==> src/rtl/lc4_pkg.sv <==
// Shared LC4 definitions: datapath widths and the write-back queue entry format.
package lc4_pkg;

  localparam int unsigned LC4_DATA_W   = 16;
  localparam int unsigned LC4_REG_W    = 3;
  localparam int unsigned LC4_NUM_REGS = 8;

  typedef struct packed {
    logic [LC4_REG_W-1:0]  rd;
    logic [LC4_DATA_W-1:0] data;
  } wbq_entry_t;

  function automatic logic [LC4_NUM_REGS-1:0] reg_onehot(input logic [LC4_REG_W-1:0] r);
    return LC4_NUM_REGS'(1) << r;
  endfunction

endpackage

==> src/rtl/lc4_div_wb_queue_if.sv <==
// Execute-side push handshake plus register-file write port of the DIV/MOD write-back queue.
interface lc4_div_wb_queue_if #(
  parameter int unsigned DEPTH = 4,
  parameter int unsigned PTR_W = 2
);
  import lc4_pkg::*;

  logic                    i_valid;
  logic                    o_ready;
  logic                    i_is_mod;
  logic [LC4_REG_W-1:0]    i_rd;
  logic [LC4_DATA_W-1:0]   i_quotient;
  logic [LC4_DATA_W-1:0]   i_remainder;
  logic                    i_wb_free;
  logic                    o_we;
  logic [LC4_REG_W-1:0]    o_wsel;
  logic [LC4_DATA_W-1:0]   o_wdata;
  logic [LC4_NUM_REGS-1:0] o_pending_mask;
  logic [PTR_W:0]          o_count;

  modport master (
    output i_valid, i_is_mod, i_rd, i_quotient, i_remainder, i_wb_free,
    input  o_ready, o_we, o_wsel, o_wdata, o_pending_mask, o_count
  );

  modport slave (
    input  i_valid, i_is_mod, i_rd, i_quotient, i_remainder, i_wb_free,
    output o_ready, o_we, o_wsel, o_wdata, o_pending_mask, o_count
  );

endinterface

==> src/rtl/lc4_wbq_storage.sv <==
// Entry array for the write-back queue: one write port, one combinational read port,
// and a per-entry valid vector whose destination registers feed the pending mask.
module lc4_wbq_storage
  import lc4_pkg::*;
#(
  parameter int unsigned DEPTH = 4,
  parameter int unsigned PTR_W = 2
) (
  input  logic                 clk,
  input  logic                 rst_n,
  input  logic                 wr_en,
  input  logic [PTR_W-1:0]     wr_ptr,
  input  wbq_entry_t           wr_entry,
  input  logic                 clr_en,
  input  logic [PTR_W-1:0]     clr_ptr,
  input  logic [PTR_W-1:0]     rd_ptr,
  output wbq_entry_t           rd_entry,
  output logic [LC4_REG_W-1:0] ent_rd [DEPTH],
  output logic [DEPTH-1:0]     valid
);

  wbq_entry_t       mem [DEPTH];
  logic [DEPTH-1:0] valid_nxt;

  // Entry payload write; contents are never observed unless the matching valid bit is set.
  always_ff @(posedge clk) begin
    if (wr_en) mem[wr_ptr] <= wr_entry;
  end

  // Valid bit update: clear on pop, set on push (never the same slot in one cycle).
  always_comb begin
    valid_nxt = valid;
    if (clr_en) valid_nxt[clr_ptr] = 1'b0;
    if (wr_en)  valid_nxt[wr_ptr]  = 1'b1;
  end

  // Valid vector register, discarded on reset.
  always_ff @(posedge clk or negedge rst_n) begin
    if (!rst_n) valid <= '0;
    else        valid <= valid_nxt;
  end

  // Read port and per-entry destination view.
  always_comb begin
    rd_entry = mem[rd_ptr];
    for (int unsigned i = 0; i < DEPTH; i++) ent_rd[i] = mem[i].rd;
  end

endmodule

==> src/rtl/lc4_div_wb_queue.sv <==
// In-order write-back queue for committed LC4 DIV/MOD results. Drains into the
// register-file write port on cycles the main pipeline leaves it free.
module lc4_div_wb_queue
  import lc4_pkg::*;
#(
  parameter int unsigned DEPTH = 4,
  parameter int unsigned PTR_W = 2
) (
  input logic                clk,
  input logic                rst_n,
  input logic                gwe,
  lc4_div_wb_queue_if.slave  q
);

  logic [PTR_W-1:0]     head_q;
  logic [PTR_W-1:0]     tail_q;
  logic [PTR_W:0]       count_q;
  logic                 ready;
  logic                 not_empty;
  logic                 push;
  logic                 pop;
  wbq_entry_t           wr_entry;
  wbq_entry_t           head_entry;
  logic [LC4_REG_W-1:0] ent_rd [DEPTH];
  logic [DEPTH-1:0]     valid;

  lc4_wbq_storage #(.DEPTH(DEPTH), .PTR_W(PTR_W)) u_storage (
    .clk      (clk),
    .rst_n    (rst_n),
    .wr_en    (push),
    .wr_ptr   (tail_q),
    .wr_entry (wr_entry),
    .clr_en   (pop),
    .clr_ptr  (head_q),
    .rd_ptr   (head_q),
    .rd_entry (head_entry),
    .ent_rd   (ent_rd),
    .valid    (valid)
  );

  // Handshake: readiness depends only on registered count, so a full queue refuses
  // a push even when it pops in the same cycle.
  always_comb begin
    ready     = (count_q != (PTR_W+1)'(DEPTH));
    not_empty = (count_q != '0);
    push      = q.i_valid && ready && gwe;
    pop       = not_empty && q.i_wb_free && gwe;
    wr_entry  = '{rd: q.i_rd, data: (q.i_is_mod ? q.i_remainder : q.i_quotient)};
  end

  // Outputs: head entry shown only while non-empty; mask is the OR of valid destinations.
  always_comb begin
    q.o_ready        = ready;
    q.o_we           = pop;
    q.o_count        = count_q;
    q.o_wsel         = not_empty ? head_entry.rd   : '0;
    q.o_wdata        = not_empty ? head_entry.data : '0;
    q.o_pending_mask = '0;
    for (int unsigned i = 0; i < DEPTH; i++) begin
      if (valid[i]) q.o_pending_mask = q.o_pending_mask | reg_onehot(ent_rd[i]);
    end
  end

  // Pointer and occupancy state; pointers wrap naturally, full/empty come from count.
  always_ff @(posedge clk or negedge rst_n) begin
    if (!rst_n) begin
      head_q  <= '0;
      tail_q  <= '0;
      count_q <= '0;
    end else begin
      if (push) tail_q <= tail_q + 1'b1;
      if (pop)  head_q <= head_q + 1'b1;
      case ({push, pop})
        2'b10:   count_q <= count_q + 1'b1;
        2'b01:   count_q <= count_q - 1'b1;
        default: count_q <= count_q;
      endcase
    end
  end

endmodule

==> src/flat_wrapper.sv <==
// flat-port wrapper written by rule: the top's interface ports become plain ports
module lc4_div_wb_queue_flat import lc4_pkg::*;
#(
  parameter int unsigned DEPTH = 4,
  parameter int unsigned PTR_W = 2
)
  (clk, rst_n, gwe, q_i_valid, q_i_is_mod, q_i_rd, q_i_quotient, q_i_remainder, q_i_wb_free, q_o_ready, q_o_we, q_o_wsel, q_o_wdata, q_o_pending_mask, q_o_count);
  lc4_div_wb_queue_if #(.DEPTH(DEPTH), .PTR_W(PTR_W)) q_i ();
  input logic clk;
  input logic rst_n;
  input logic gwe;
  input wire logic [$bits(q_i.i_valid)-1:0] q_i_valid;
  input wire logic [$bits(q_i.i_is_mod)-1:0] q_i_is_mod;
  input wire logic [$bits(q_i.i_rd)-1:0] q_i_rd;
  input wire logic [$bits(q_i.i_quotient)-1:0] q_i_quotient;
  input wire logic [$bits(q_i.i_remainder)-1:0] q_i_remainder;
  input wire logic [$bits(q_i.i_wb_free)-1:0] q_i_wb_free;
  output wire logic [$bits(q_i.o_ready)-1:0] q_o_ready;
  output wire logic [$bits(q_i.o_we)-1:0] q_o_we;
  output wire logic [$bits(q_i.o_wsel)-1:0] q_o_wsel;
  output wire logic [$bits(q_i.o_wdata)-1:0] q_o_wdata;
  output wire logic [$bits(q_i.o_pending_mask)-1:0] q_o_pending_mask;
  output wire logic [$bits(q_i.o_count)-1:0] q_o_count;
  assign q_i.i_valid = q_i_valid;
  assign q_i.i_is_mod = q_i_is_mod;
  assign q_i.i_rd = q_i_rd;
  assign q_i.i_quotient = q_i_quotient;
  assign q_i.i_remainder = q_i_remainder;
  assign q_i.i_wb_free = q_i_wb_free;
  assign q_o_ready = q_i.o_ready;
  assign q_o_we = q_i.o_we;
  assign q_o_wsel = q_i.o_wsel;
  assign q_o_wdata = q_i.o_wdata;
  assign q_o_pending_mask = q_i.o_pending_mask;
  assign q_o_count = q_i.o_count;
  lc4_div_wb_queue #(.DEPTH(DEPTH), .PTR_W(PTR_W)) u_core (.clk(clk), .rst_n(rst_n), .gwe(gwe), .q(q_i));
endmodule
==> config.mk <==
export PLATFORM = ihp-sg13g2
export DESIGN_NAME = lc4_div_wb_queue_flat
export DESIGN_NICKNAME = d
export VERILOG_FILES = /design/src/rtl/lc4_pkg.sv /design/src/rtl/lc4_div_wb_queue_if.sv /design/src/rtl/lc4_wbq_storage.sv /design/src/rtl/lc4_div_wb_queue.sv /design/src/flat_wrapper.sv
export SDC_FILE = /design/constraint.sdc
export NUM_CORES = 1
export LEC_CHECK = 0
export BUFFER_PORTS_ARGS = -buffer_cell sg13g2_buf_2
export CORE_MARGIN = 20
export CORE_UTILIZATION = 50
export CTS_BUF_LIST = sg13g2_buf_4
export DETAILED_ROUTE_END_ITERATION = 8
export PLACE_DENSITY = 0.73
export SYNTH_ARGS = -nofsm -noshare
export SYNTH_HDL_FRONTEND = slang
export SYNTH_SLANG_ARGS = --single-unit
==> constraint.sdc <==
create_clock -name clk -period 1.75 [get_ports clk]
set_input_delay 0.0875 -clock clk [delete_from_list [all_inputs] [get_ports clk]]
set_output_delay 0.0875 -clock clk [all_outputs]
set_load 0.02 [all_outputs]
; After elaboration in Yosys (flattened, before gate mapping)
; Memories as Yosys holds them, arrays and structs flattened.
; Cells that the tools add are included.
[word_totals]
reg_bits = 11
ramBits = 76
inputBits = 41
out_inout_bits = 32
wordCells = 50
mem_count = 1
[classes]
addsub = 4
n_lt_le_gt_ge = 4
eq_ne = 3
shift = 4
n_mux = 16
bitwise_logic = 6
reduce_logical = 8
[mem_list]
columns = memory, words, word_bits, read_ports, rd_ports_with_merged_regs, wr, line_no
row1 = u_core.u_storage.mem, 4, 19, 5, 0, 1, lc4_wbq_storage.sv:22  ; wbq_entry_t mem [DEPTH];
[op_table]
columns = op, n
row1 = $mux W16, 2
row2 = $mux W8, 4
row3 = $shl A1 B3 Y8 const A, 4
row4 = $or A8 B8 Y8, 3
row5 = $mux W4, 2
row6 = $logic_and A1 B1 Y1, 6
row7 = $lt A2 B3 Y1 const B, 2
row8 = $pmux W3 S2, 1
row9 = $add A2 B1 Y2 const B, 2
row10 = $and A4 B4 Y4, 1
row11 = $demux W1 S2, 2
row12 = $ge A2 B1 Y1 const B, 2
row13 = $mux W1, 4
row14 = $not A4 Y4, 1
row15 = $or A4 B4 Y4, 1
row16 = $add A3 B1 Y3 const B, 1
row17 = $mux W3, 1
row18 = $ne A3 B3 Y1 const B, 1
row19 = $reduce_bool A3 Y1, 1
row20 = $sub A3 B1 Y3 const B, 1
row21 = $eq A2 B1 Y1 const B, 1
row22 = $eq A2 B2 Y1 const B, 1
row23 = $reduce_bool A2 Y1, 1

; Logic depth before layout (Yosys ltp)
; Gate-level depths: netlist of run 1.
[logic_depth]
depth_word = 9
depth_mapped = 6
ltp_nobuf = 4

; Cells and area by module
; From an unflattened synthesis of run 1, not the netlist that was laid out.
[hier_totals]
cells_unflattened = 356
area_unflattened_um2 = 8338.8
[by_module_without_submodules]
columns = module, n_inst, cells_per_inst, area_per_inst_um2
row1 = lc4_wbq_storage, 1, 217, 6450.2
row2 = lc4_div_wb_queue, 1, 139, 1888.6

; Worst setup path before layout of run 1
; OpenSTA, ideal clock, no wires.
[synth_path]
path_type = flip-flop to flip-flop
from = register u_core.count_q[1] (netlist: u_core.q.o_count[1])
to = memory u_core.u_storage.mem[1][0] (netlist name)
arrival_time_ps = 916
required_ps = 1628
slack_ps = 712
path_stages_with_launch = 7
path_cell_list = dfrbpq_1 > buf_4 > nor2_2 > a21oi_1 > and2_1 > buf_8 > mux2_1
[synth_between]
elab_chain_len = 5
[synth_lines]
columns = element, line_no
row1 = start: declaration, lc4_div_wb_queue.sv:17  ; logic [PTR_W:0] count_q;
row2 = start signal: assignment, lc4_div_wb_queue.sv:74  ; 2'b10: count_q <= count_q + 1'b1;
row3 = start signal: assignment, lc4_div_wb_queue.sv:75  ; 2'b01: count_q <= count_q - 1'b1;
row4 = start signal: assignment, lc4_div_wb_queue.sv:76  ; default: count_q <= count_q;
row5 = $ne A3 B3 Y1, lc4_div_wb_queue.sv:44  ; ready = (count_q != (PTR_W+1)'(DEPTH));
row6 = $logic_and A1 B1 Y1 (2 in a row), lc4_div_wb_queue.sv:46  ; push = q.i_valid && ready && gwe;
row7 = $mux W1, lc4_wbq_storage.sv:27  ; if (wr_en) mem[wr_ptr] <= wr_entry;
row8 = $mux W1 (implied by the code), lc4_wbq_storage.sv:27
row9 = end: declaration, lc4_wbq_storage.sv:22
; No other way between the ends.

; Final worst setup path of run 1
[layout_path]
from = register u_core.count_q[1] (netlist: u_core.q.o_count[1])
to = output q_o_wdata[8]
[layout_between]
elab_chain_len = 2
[layout_lines]
columns = element, line_no
row1 = $reduce_bool A3 Y1, lc4_div_wb_queue.sv:45  ; not_empty = (count_q != '0);
row2 = $mux W16, lc4_div_wb_queue.sv:57  ; q.o_wdata = not_empty ? head_entry.data : '0;
row3 = end: declaration, flat_wrapper.sv:21  ; output wire logic [$bits(q_i.o_wdata)-1:0] q_o_wdata;
; No other way between the ends.

==> results of run 1 <==
==> through the flow <==
step	hold WS [ps]	utilization	setup slack, ps	cell area [sq um]	instances
global placement	285	0.577	447	9180	489
CTS	1.90	0.595	304	9480	515
floorplan	185	-	712	8760	424
finish	26.5	0.598	342	9530	518
detailed placement	289	0.577	413	9180	489
global route	5.30	0.598	187	9530	518
==> cells in the mapped netlist (7+ instances only) <==
| master | instances |
|---|---|
| mux2_1 | 94 |
| nor2_1 | 7 |
| nand2_1 | 7 |
| dfrbpq_1 | 87 |
| buf_8 | 7 |
| and2_1 | 7 |
| buf_2 | 8 |
| nand3_1 | 15 |
| buf_1 | 9 |
| mux4_1 | 19 |
| buf_4 | 8 |
| nor2b_1 | 33 |
| a22oi_1 | 13 |
==> where the power goes <==
part           total, uW  switching (uW)  internal [uW]
Clock                801             431            370
Combinational       3100            1360           1740
Sequential          4480             449           4030
==> sequential cells by signal, summed over array words and instances, names as in the netlist <==
| signal | cells |
|---|---|
| u_core.head_q | 2 |
| u_core.q.o_count | 3 |
| u_core.tail_q | 2 |
| u_core.u_storage.mem | 76 |
| u_core.u_storage.valid | 4 |
==> how the worst min path moves through the flow <==
stage | from | endpoint | slack, ps | cells past startpoint
after detailed placement | u_core.tail_q[0] | u_core.tail_q[0] | 290 | 1
after CTS | q_i_rd[1] | u_core.u_storage.mem[0][17] | 2 | 2
final | rst_n | u_core.q.o_count[1] | 30 | 1
after global placement | u_core.tail_q[0] | u_core.tail_q[0] | 280 | 1
after global routing | rst_n | u_core.q.o_count[1] | 5 | 1
after floorplan | rst_n | u_core.head_q[0] | 180 | 0
==> worst max-delay path, delay by kind of cell, from the launching register on <==
kind	cells	cell delay, ps
buffers and inverters	2	390
AND/OR/NAND/NOR	2	380
flip-flops	1	260
==> per-layer routing <==
metal | up-vias | GRT usage | wire [microns]
Metal4 | 4 | 0 | 175
Metal2 | 1335 | 0.176 | 7560
Metal1 | 1598 | - | -
Metal3 | 56 | 0.110 | 6390
Metal5 | - | 0 | 21
==> final cells by class <==
type | instances | area, sq um
Clock buffer | 17 | 247
Clock inverter | 9 | 49.0
Fill cell | 795 | 6400
Inverter | 5 | 27.2
Multi-Input combinational cell | 224 | 3500
Sequential cell | 87 | 4260
Tie cell | 76 | 552
Timing Repair Buffer | 100 | 889
==> cell families (layout without fill, tap and decap cells) <==
group,Yosys count,count (layout),synth area share
compound gates,24,24,0.0311
xor+xnor,4,4,0.00706
buf+inv,37,131,0.0543
flops,87,87,0.519
mux,113,113,0.296
other cells,1,76,0.000883
simple gates,83,83,0.0925
==> flow_summary.toml, run 1 <==
[worst_setup_path]
cpMaxStageDelayCell = "nor3_2"
reg2reg_from = "u_core.q.o_count[1]"
reg2reg_slack_ps = 390
rr_worst_depth = 5
worstSetupPathType = "flip-flop to output pin"
end_kind = "output pin"
r2r-end = "u_core.u_storage.mem[1][18]"
critPathMaxFanout = 8
worstPathArrival_ps = 1320
max_stage_delay_ps = 280
startpoint = "u_core.q.o_count[1]"
crit_end = "q_o_wdata[8]"
crit_required_ps = 1660
crit_chain = "nor3_2, buf_1, nor2b_1, buf_2"
start_kind = "flip-flop"

[layout]
diodes = 0
final_cell_mix = "mux2_1 (94), dfrbpq_1 (87), tiehi (76), buf_2 (75), nor2b_1 (33)"
drive_gt1_frac = 0.185
layout.nets = 552
final_common_cell = "mux2_1"
syn2layout_area_growth_pct = 15.9

[timing]
skew_ps = 7.61
drv_slew = 0
timing.setup.tns_ps = 0
finalSetupViolations = 0
fmax_mhz = 710
rsz0062_at_grt = "false"
fin_crit_sh = 0.805
relSlewSlack = 0.872
worst_pin_slew_ps = 321
fin_crit_ps = 1410
hold_viol = 0
drv_fanout = 1

[placement]
portBuffers = 72
routabilityCongestion = 0.515
dp_hpwl_microns = 11200

[die]
nWellTaps = 0
fp.dieW_microns = 168
start_util = 0.516
die_h_microns = 168
die-area_sq_mm = 0.0283
pin_count = 73
fp-row-count = 33
coreArea_sq_mm = 0.0159

[route]
wire_per_inst_microns = 27.3
viasPerCell = 5.78
ant_nets = 0
wirelength_microns = 14100
firstDrtPassIters = 5
drc_errors = 0
vias = 2993
drt-initial-drc-count = 192

[synthesis]
synthFlopType = "dfrbpq_1"
synthCells = 349
synth_top_area_share = 0.519
ys_seq_area_frac = 0.519
synthesis.area_sq_mm = 0.00822
ys_ff_latch = 87
synth_cell_types = 29
yosysWarnings = 1
synthTopCellsByArea = "dfrbpq_1 (52%), mux2_1 (21%), mux4_1 (8.8%)"
synth_area_leader_cell = "dfrbpq_1"
synth_area_per_cell_sq_um = 23.6

[clock_network]
clockRootBuffer = "buf_4"
cts_buffers = 17
cts_resized = 0
ctsHoldBuffers = 0
cts.clk_slew.worst_paths_ps = 50
cts_max_path_buffers = 2
clk_latency_ps = 290
cts_setup_buffers = 0
htreeDepth = 4
cts_tree = "built"
clock-sinks = 87

[global_routing]
grt_pass1_wl_microns = 22100
grtUsageTotal = 0.0694
gr-total-overflow = 0
grt_pass1_vias = 3282
antenna_found_initial = 0
grt_max_degree = 17

[worst_hold_path]
hold_class = "input port to asynchronous set/reset pin"

[status]
outcome = "finished with violations"
violations = "fanout limit"

[pwr]
powerDensity_mw_per_mm2 = 879
p_leak_uw = 0.458
p_total_uw = 8370
vdd.ir_drop.worst_v = 0.00851

[run]
drv_cap = 0
Power figures use the tool's default switching activity.
==> inputs of run 2 (changes only) <==
- PLACE_DENSITY: 0.73 -> 0.76
- clock period: 1.75 -> 1.2 ns (I/O delays scaled with it)
==> run 2 against run 1 <==
Net effect: the flow still finishes with violations (fanout limit); sequential power grew 46%; count of clock-buffer cells in the layout is the same; register-to-register slack lost 250 ps; via count grew 2.1%; clock power grew 49%; critical path depth is the same; clock skew shrank 2.2 ps; utilization grew 1.4 points; cell area grew 2.4%; final cell count grew 1.9%; routed wire length grew 4.1%; critical path type unchanged; critical endpoint unchanged.
==> flow_summary.toml, run 2 (same netlist as run 1, synthesis figures left out) <==
[worst_setup_path]
max_stage_delay_ps = 250
reg2reg_from = "u_core.tail_q[0]"
start_kind = "flip-flop"
end_kind = "output pin"
cpMaxStageDelayCell = "dfrbpq_2"
startpoint = "u_core.head_q[0]"
path_delay_family = "flip-flops"
worstPathArrival_ps = 1090
crit_chain = "buf_8, mux4_1, nor2b_2, buf_2"
worstSetupPathType = "flip-flop to output pin"
crit_buf_inv = 2
critPathMaxFanout = 7
crit_required_ps = 1140

[pwr]
vdd.ir_drop.worst_v = 0.0164
powerDensity_mw_per_mm2 = 1290
p_leak_uw = 0.450
p_total_uw = 12500

[route]
viasPerCell = 5.79
wl_metal4_microns = 310
wirelength_microns = 14700
highest_layer = "Metal4"
drt-initial-drc-count = 134
ant_nets = 0
vias = 3056
drc_errors = 0
wire_per_inst_microns = 27.9
firstDrtPassIters = 4
wl_metal3_microns = 6480
wl_metal2_microns = 7940

[placement]
dp_hpwl_microns = 11400
portBuffers = 72
placed_area_sq_mm = 0.00927
routabilityCongestion = 0.521

[timing]
rsz0062_at_grt = "true"
worst_pin_slew_ps = 252
whs_ps = 19.9
drv_slew = 0
fmax_mhz = 871
finalSetupViolations = 0
hold_viol = 0
drv_fanout = 1
fin_crit_ps = 1150
relSlewSlack = 0.899
fin_crit_sh = 0.957
timing.setup.tns_ps = 0
skew_ps = 5.38

[clock_network]
htreeDepth = 4
cts_buffers = 17
clk_latency_ps = 290
cts.clk_slew.worst_paths_ps = 50
clockRootBuffer = "buf_4"
cts_max_path_buffers = 2
cts_tree = "built"
clock-sinks = 87

[die]
start_util = 0.516
die-area_sq_mm = 0.0283
pin_count = 73
coreArea_sq_mm = 0.0159
fp-row-count = 33
nWellTaps = 0
die_h_microns = 168
fp.dieW_microns = 168

[layout]
syn2layout_area_growth_pct = 18.7
finalInstanceArea_sq_mm = 0.00975
largest-register = "u_core.u_storage.mem"
final_common_cell = "mux2_1"
fill_cells = 781
final_cell_mix = "mux2_1 (94), buf_2 (86), dfrbpq_1 (83), tiehi (76), nor2b_1 (31)"
diodes = 0
layout.nets = 562
drive_gt1_frac = 0.231
largest_reg_flops = 76

[global_routing]
gr-total-overflow = 0
grt_max_degree = 17
grt_pass1_vias = 3342
grtUsageTotal = 0.0719
grt_pass1_wl_microns = 22800
antenna_found_initial = 0

[run]
drv_cap = 0

[status]
outcome = "finished with violations"
violations = "fanout limit"

[worst_hold_path]
min_from = "gwe"
hold_class = "input port to flip-flop"
-- run 2: cell types whose count changed in the layout (fill, tap and decap cells not counted), sizes merged --
cell | previous run | this run
buf | 114 | 123
dlygate4sd3 | 3 | 4
-- run 2: tightest hold or removal path, stage by stage --
cell and delay (ps):
buf_2 90, nand3_1 50, xnor2_1 60
-- run 2: stage by stage --
stage	util	std cells	setup WS (ps)
floorplan	-	424	162
global placement	0.582	495	147
finish	0.612	528	51.8
global route	0.612	528	-11.3
CTS	0.608	527	1.00
detailed placement	0.582	495	104
-- run 2: path summary, 6_finish.rpt --
check	endpoint	slack [ps]	depth (start not counted)
worst max-delay path	q_o_wdata[8]	50	4
worst min-delay path	u_core.tail_q[0]	20	3
worst max register to register	u_core.u_storage.mem[1][16]	140	5
worst min register to register	u_core.tail_q[0]	300	1
max in group asynchronous	u_core.head_q[1]	570	3
min in group asynchronous	u_core.q.o_count[0]	350	2
-- run 2: repair_timing --
action	CTS	global route
pin swaps	1	1
setup buffers	2	1
gates resized for setup	8	15
hold buffers	4	0
hold endpoints to repair	16	0
endpoints found under the setup margin	19	19
-- run 2: layer usage --
layer,vias to the layer above,track usage
Metal1,1621,-
Metal2,1390,0.181
Metal3,45,0.114
Metal4,0,0
Metal5,-,0
-- run 2: area by class of cell --
cell class / instances / area [sq um] / area share
multi-input combinational: 224 / 3520 / 0.360
tie: 76 / 552 / 0.0565
sequential: 87 / 4270 / 0.438
clock inverter: 9 / 49.0 / 0.00502
clock buffer: 17 / 247 / 0.0253
inverter: 5 / 27.2 / 0.00279
timing repair buffer: 110 / 1090 / 0.112
-- run 2: report_power, final --
group	internal, uW	switching (uW)
clock	540	648
sequential	5880	663
combinational	2740	2060
total	9160	3370
==> inputs of run 3 (changes only) <==
- BUFFER_PORTS_ARGS: -buffer_cell sg13g2_buf_2 -> -buffer_cell sg13g2_buf_4
==> run 3 against run 2 <==
Net effect: the run still ends with fanout limit unresolved; largest cell class unchanged; sequential power about the same; clock power about the same; setup slack improved by 5.7 ps; critical path type unchanged; non-clock buffer count increased by 6; flip-flop and latch count unchanged; critical endpoint is now q_o_wdata[14]; fmax increased by 0.50%.
==> flow_summary.toml, run 3 (same netlist as run 1, synthesis figures left out) <==
[placement]
dp_hpwl_microns = 11600
dp.cells = 496
routabilityCongestion = 0.521
portBuffers = 72
post-place-ws_ps = 52.5

[layout]
largest-register = "u_core.u_storage.mem"
final_cell_mix = "buf_4 (97), mux2_1 (94), dfrbpq_1 (84), tiehi (76), nor2b_1 (31)"
layout.nets = 568
final_common_cell = "buf_4"
drive_gt1_frac = 0.230
final_cells = 534
syn2layout_area_growth_pct = 25.1
diodes = 0
largest_reg_flops = 76

[global_routing]
gr-total-overflow = 0
grtUsageTotal = 0.0743
antenna_found_initial = 0
grt_max_degree = 17
grt_pass1_wl_microns = 23600
grt_pass1_vias = 3399

[timing]
hold_viol = 0
skew_ps = 4.51
whs_ps = 39.5
finalSetupViolations = 0
drv_slew = 0
timing.setup.tns_ps = 0
relSlewSlack = 0.920
worst_pin_slew_ps = 201
drv_fanout = 1
fin_crit_sh = 0.952
fin_crit_ps = 1140
rsz0062_at_grt = "true"
fmax_mhz = 875
setup_ws_ps = 57.4

[worst_setup_path]
crit_buf_inv = 3
critPathMostFrequentCell = "buf_8"
crit_chain = "buf_8, buf_8, mux4_1, nor2b_1, buf_4"
path_delay_family = "buffers and inverters"
reg2reg_slack_ps = 70
worstPathArrival_ps = 1080
cpMaxStageDelayCell = "dfrbpq_2"
max_stage_delay_ps = 210
crit_required_ps = 1140
critPathMaxFanout = 7
start_kind = "flip-flop"
end_kind = "output pin"
worstSetupPathType = "flip-flop to output pin"

[route]
ant_nets = 0
drc_errors = 0
firstDrtPassIters = 4
viasPerCell = 5.91
drt-initial-drc-count = 213
wire_per_inst_microns = 27.9
vias = 3157
wirelength_microns = 14900

[clock_network]
cts_buffers = 17
cts.clk_slew.worst_paths_ps = 50
clock-sinks = 87
clk_latency_ps = 290
clockRootBuffer = "buf_4"
cts_max_path_buffers = 2
htreeDepth = 4
cts_tree = "built"

[status]
violations = "fanout limit"
outcome = "finished with violations"

[run]
drv_cap = 0

[die]
pin_count = 73
fp-row-count = 33
die-area_sq_mm = 0.0283
die_h_microns = 168
start_util = 0.516
nWellTaps = 0
fp.dieW_microns = 168
coreArea_sq_mm = 0.0159

[worst_hold_path]
hold_class = "input port to flip-flop"

[pwr]
p_total_uw = 13100
powerDensity_mw_per_mm2 = 1270
vdd.ir_drop.worst_v = 0.00787
p_leak_uw = 0.429
run 3: cell types whose count changed in the layout (fill, tap and decap cells not counted), moves of 3 or more:
| cell | previous run | this run |
|---|---|---|
| buf_4 | 20 | 97 |
| buf_2 | 86 | 7 |
| buf_8 | 5 | 9 |
| buf_1 | 12 | 15 |
run 3: report_power, final:
group	total [uW]	switching, uW	internal, uW
Combinational	5370	2120	3240
Sequential	6550	664	5880
Clock	1190	646	539
Total	13100	3430	9670
run 3: what timing repair did:
item / in CTS / in global routing
gates resized for setup: 10 / 19
cloned: 0 / 0
hold buffers: 5 / 0
endpoints found under the hold margin: 18 / 0
setup endpoints to repair: 18 / 36
setup buffers: 6 / 1
pin swaps: 1 / 1
run 3: metal layers:
metal	routed length [microns]	global-route usage
Metal5	0	0
Metal4	355	0.00161
Metal3	6300	0.110
Metal2	8250	0.196
run 3: worst paths after layout:
kind                                     startpoint                          to  depth (start not counted)
max in group asynchronous                     rst_n   u_core.u_storage.valid[1]                          3
worst max-delay path               u_core.head_q[0]               q_o_wdata[14]                          5
worst max register to register  u_core.q.o_count[1]  u_core.u_storage.mem[3][0]                          6
worst min register to register     u_core.tail_q[0]            u_core.tail_q[0]                          1
min in group asynchronous                     rst_n         u_core.q.o_count[1]                          2
worst min-delay path                      q_i_valid            u_core.tail_q[1]                          4
run 3: cell type report:
class                   instances  area (sq um)
clock buffers                  17           247
clock inverters                 9          49.0
fillers                       753          5640
inverters                       5          27.2
multi-input cells             224          3510
flip-flops and latches         87          4270
tie cells                      76           552
repair buffers                116          1630
run 3: worst reg2reg max path: cells and delay by family (launching register included):
family | cells | stage delay (ps)
buffers and inverters | 2 | 260
flip-flops | 1 | 200
multiplexers | 1 | 200
AND/OR/NAND/NOR | 2 | 210
AO/OA/AOI/OAI | 1 | 140
run 3: stage by stage:
step | utilization | area [sq um]
6_report | 0.646 | 10300
5_1_grt | 0.646 | 10300
4_1_cts | 0.639 | 10200
3_5_place_dp | 0.610 | 9720
3_3_place_gp | 0.610 | 9720
2_1_floorplan | - | 8760
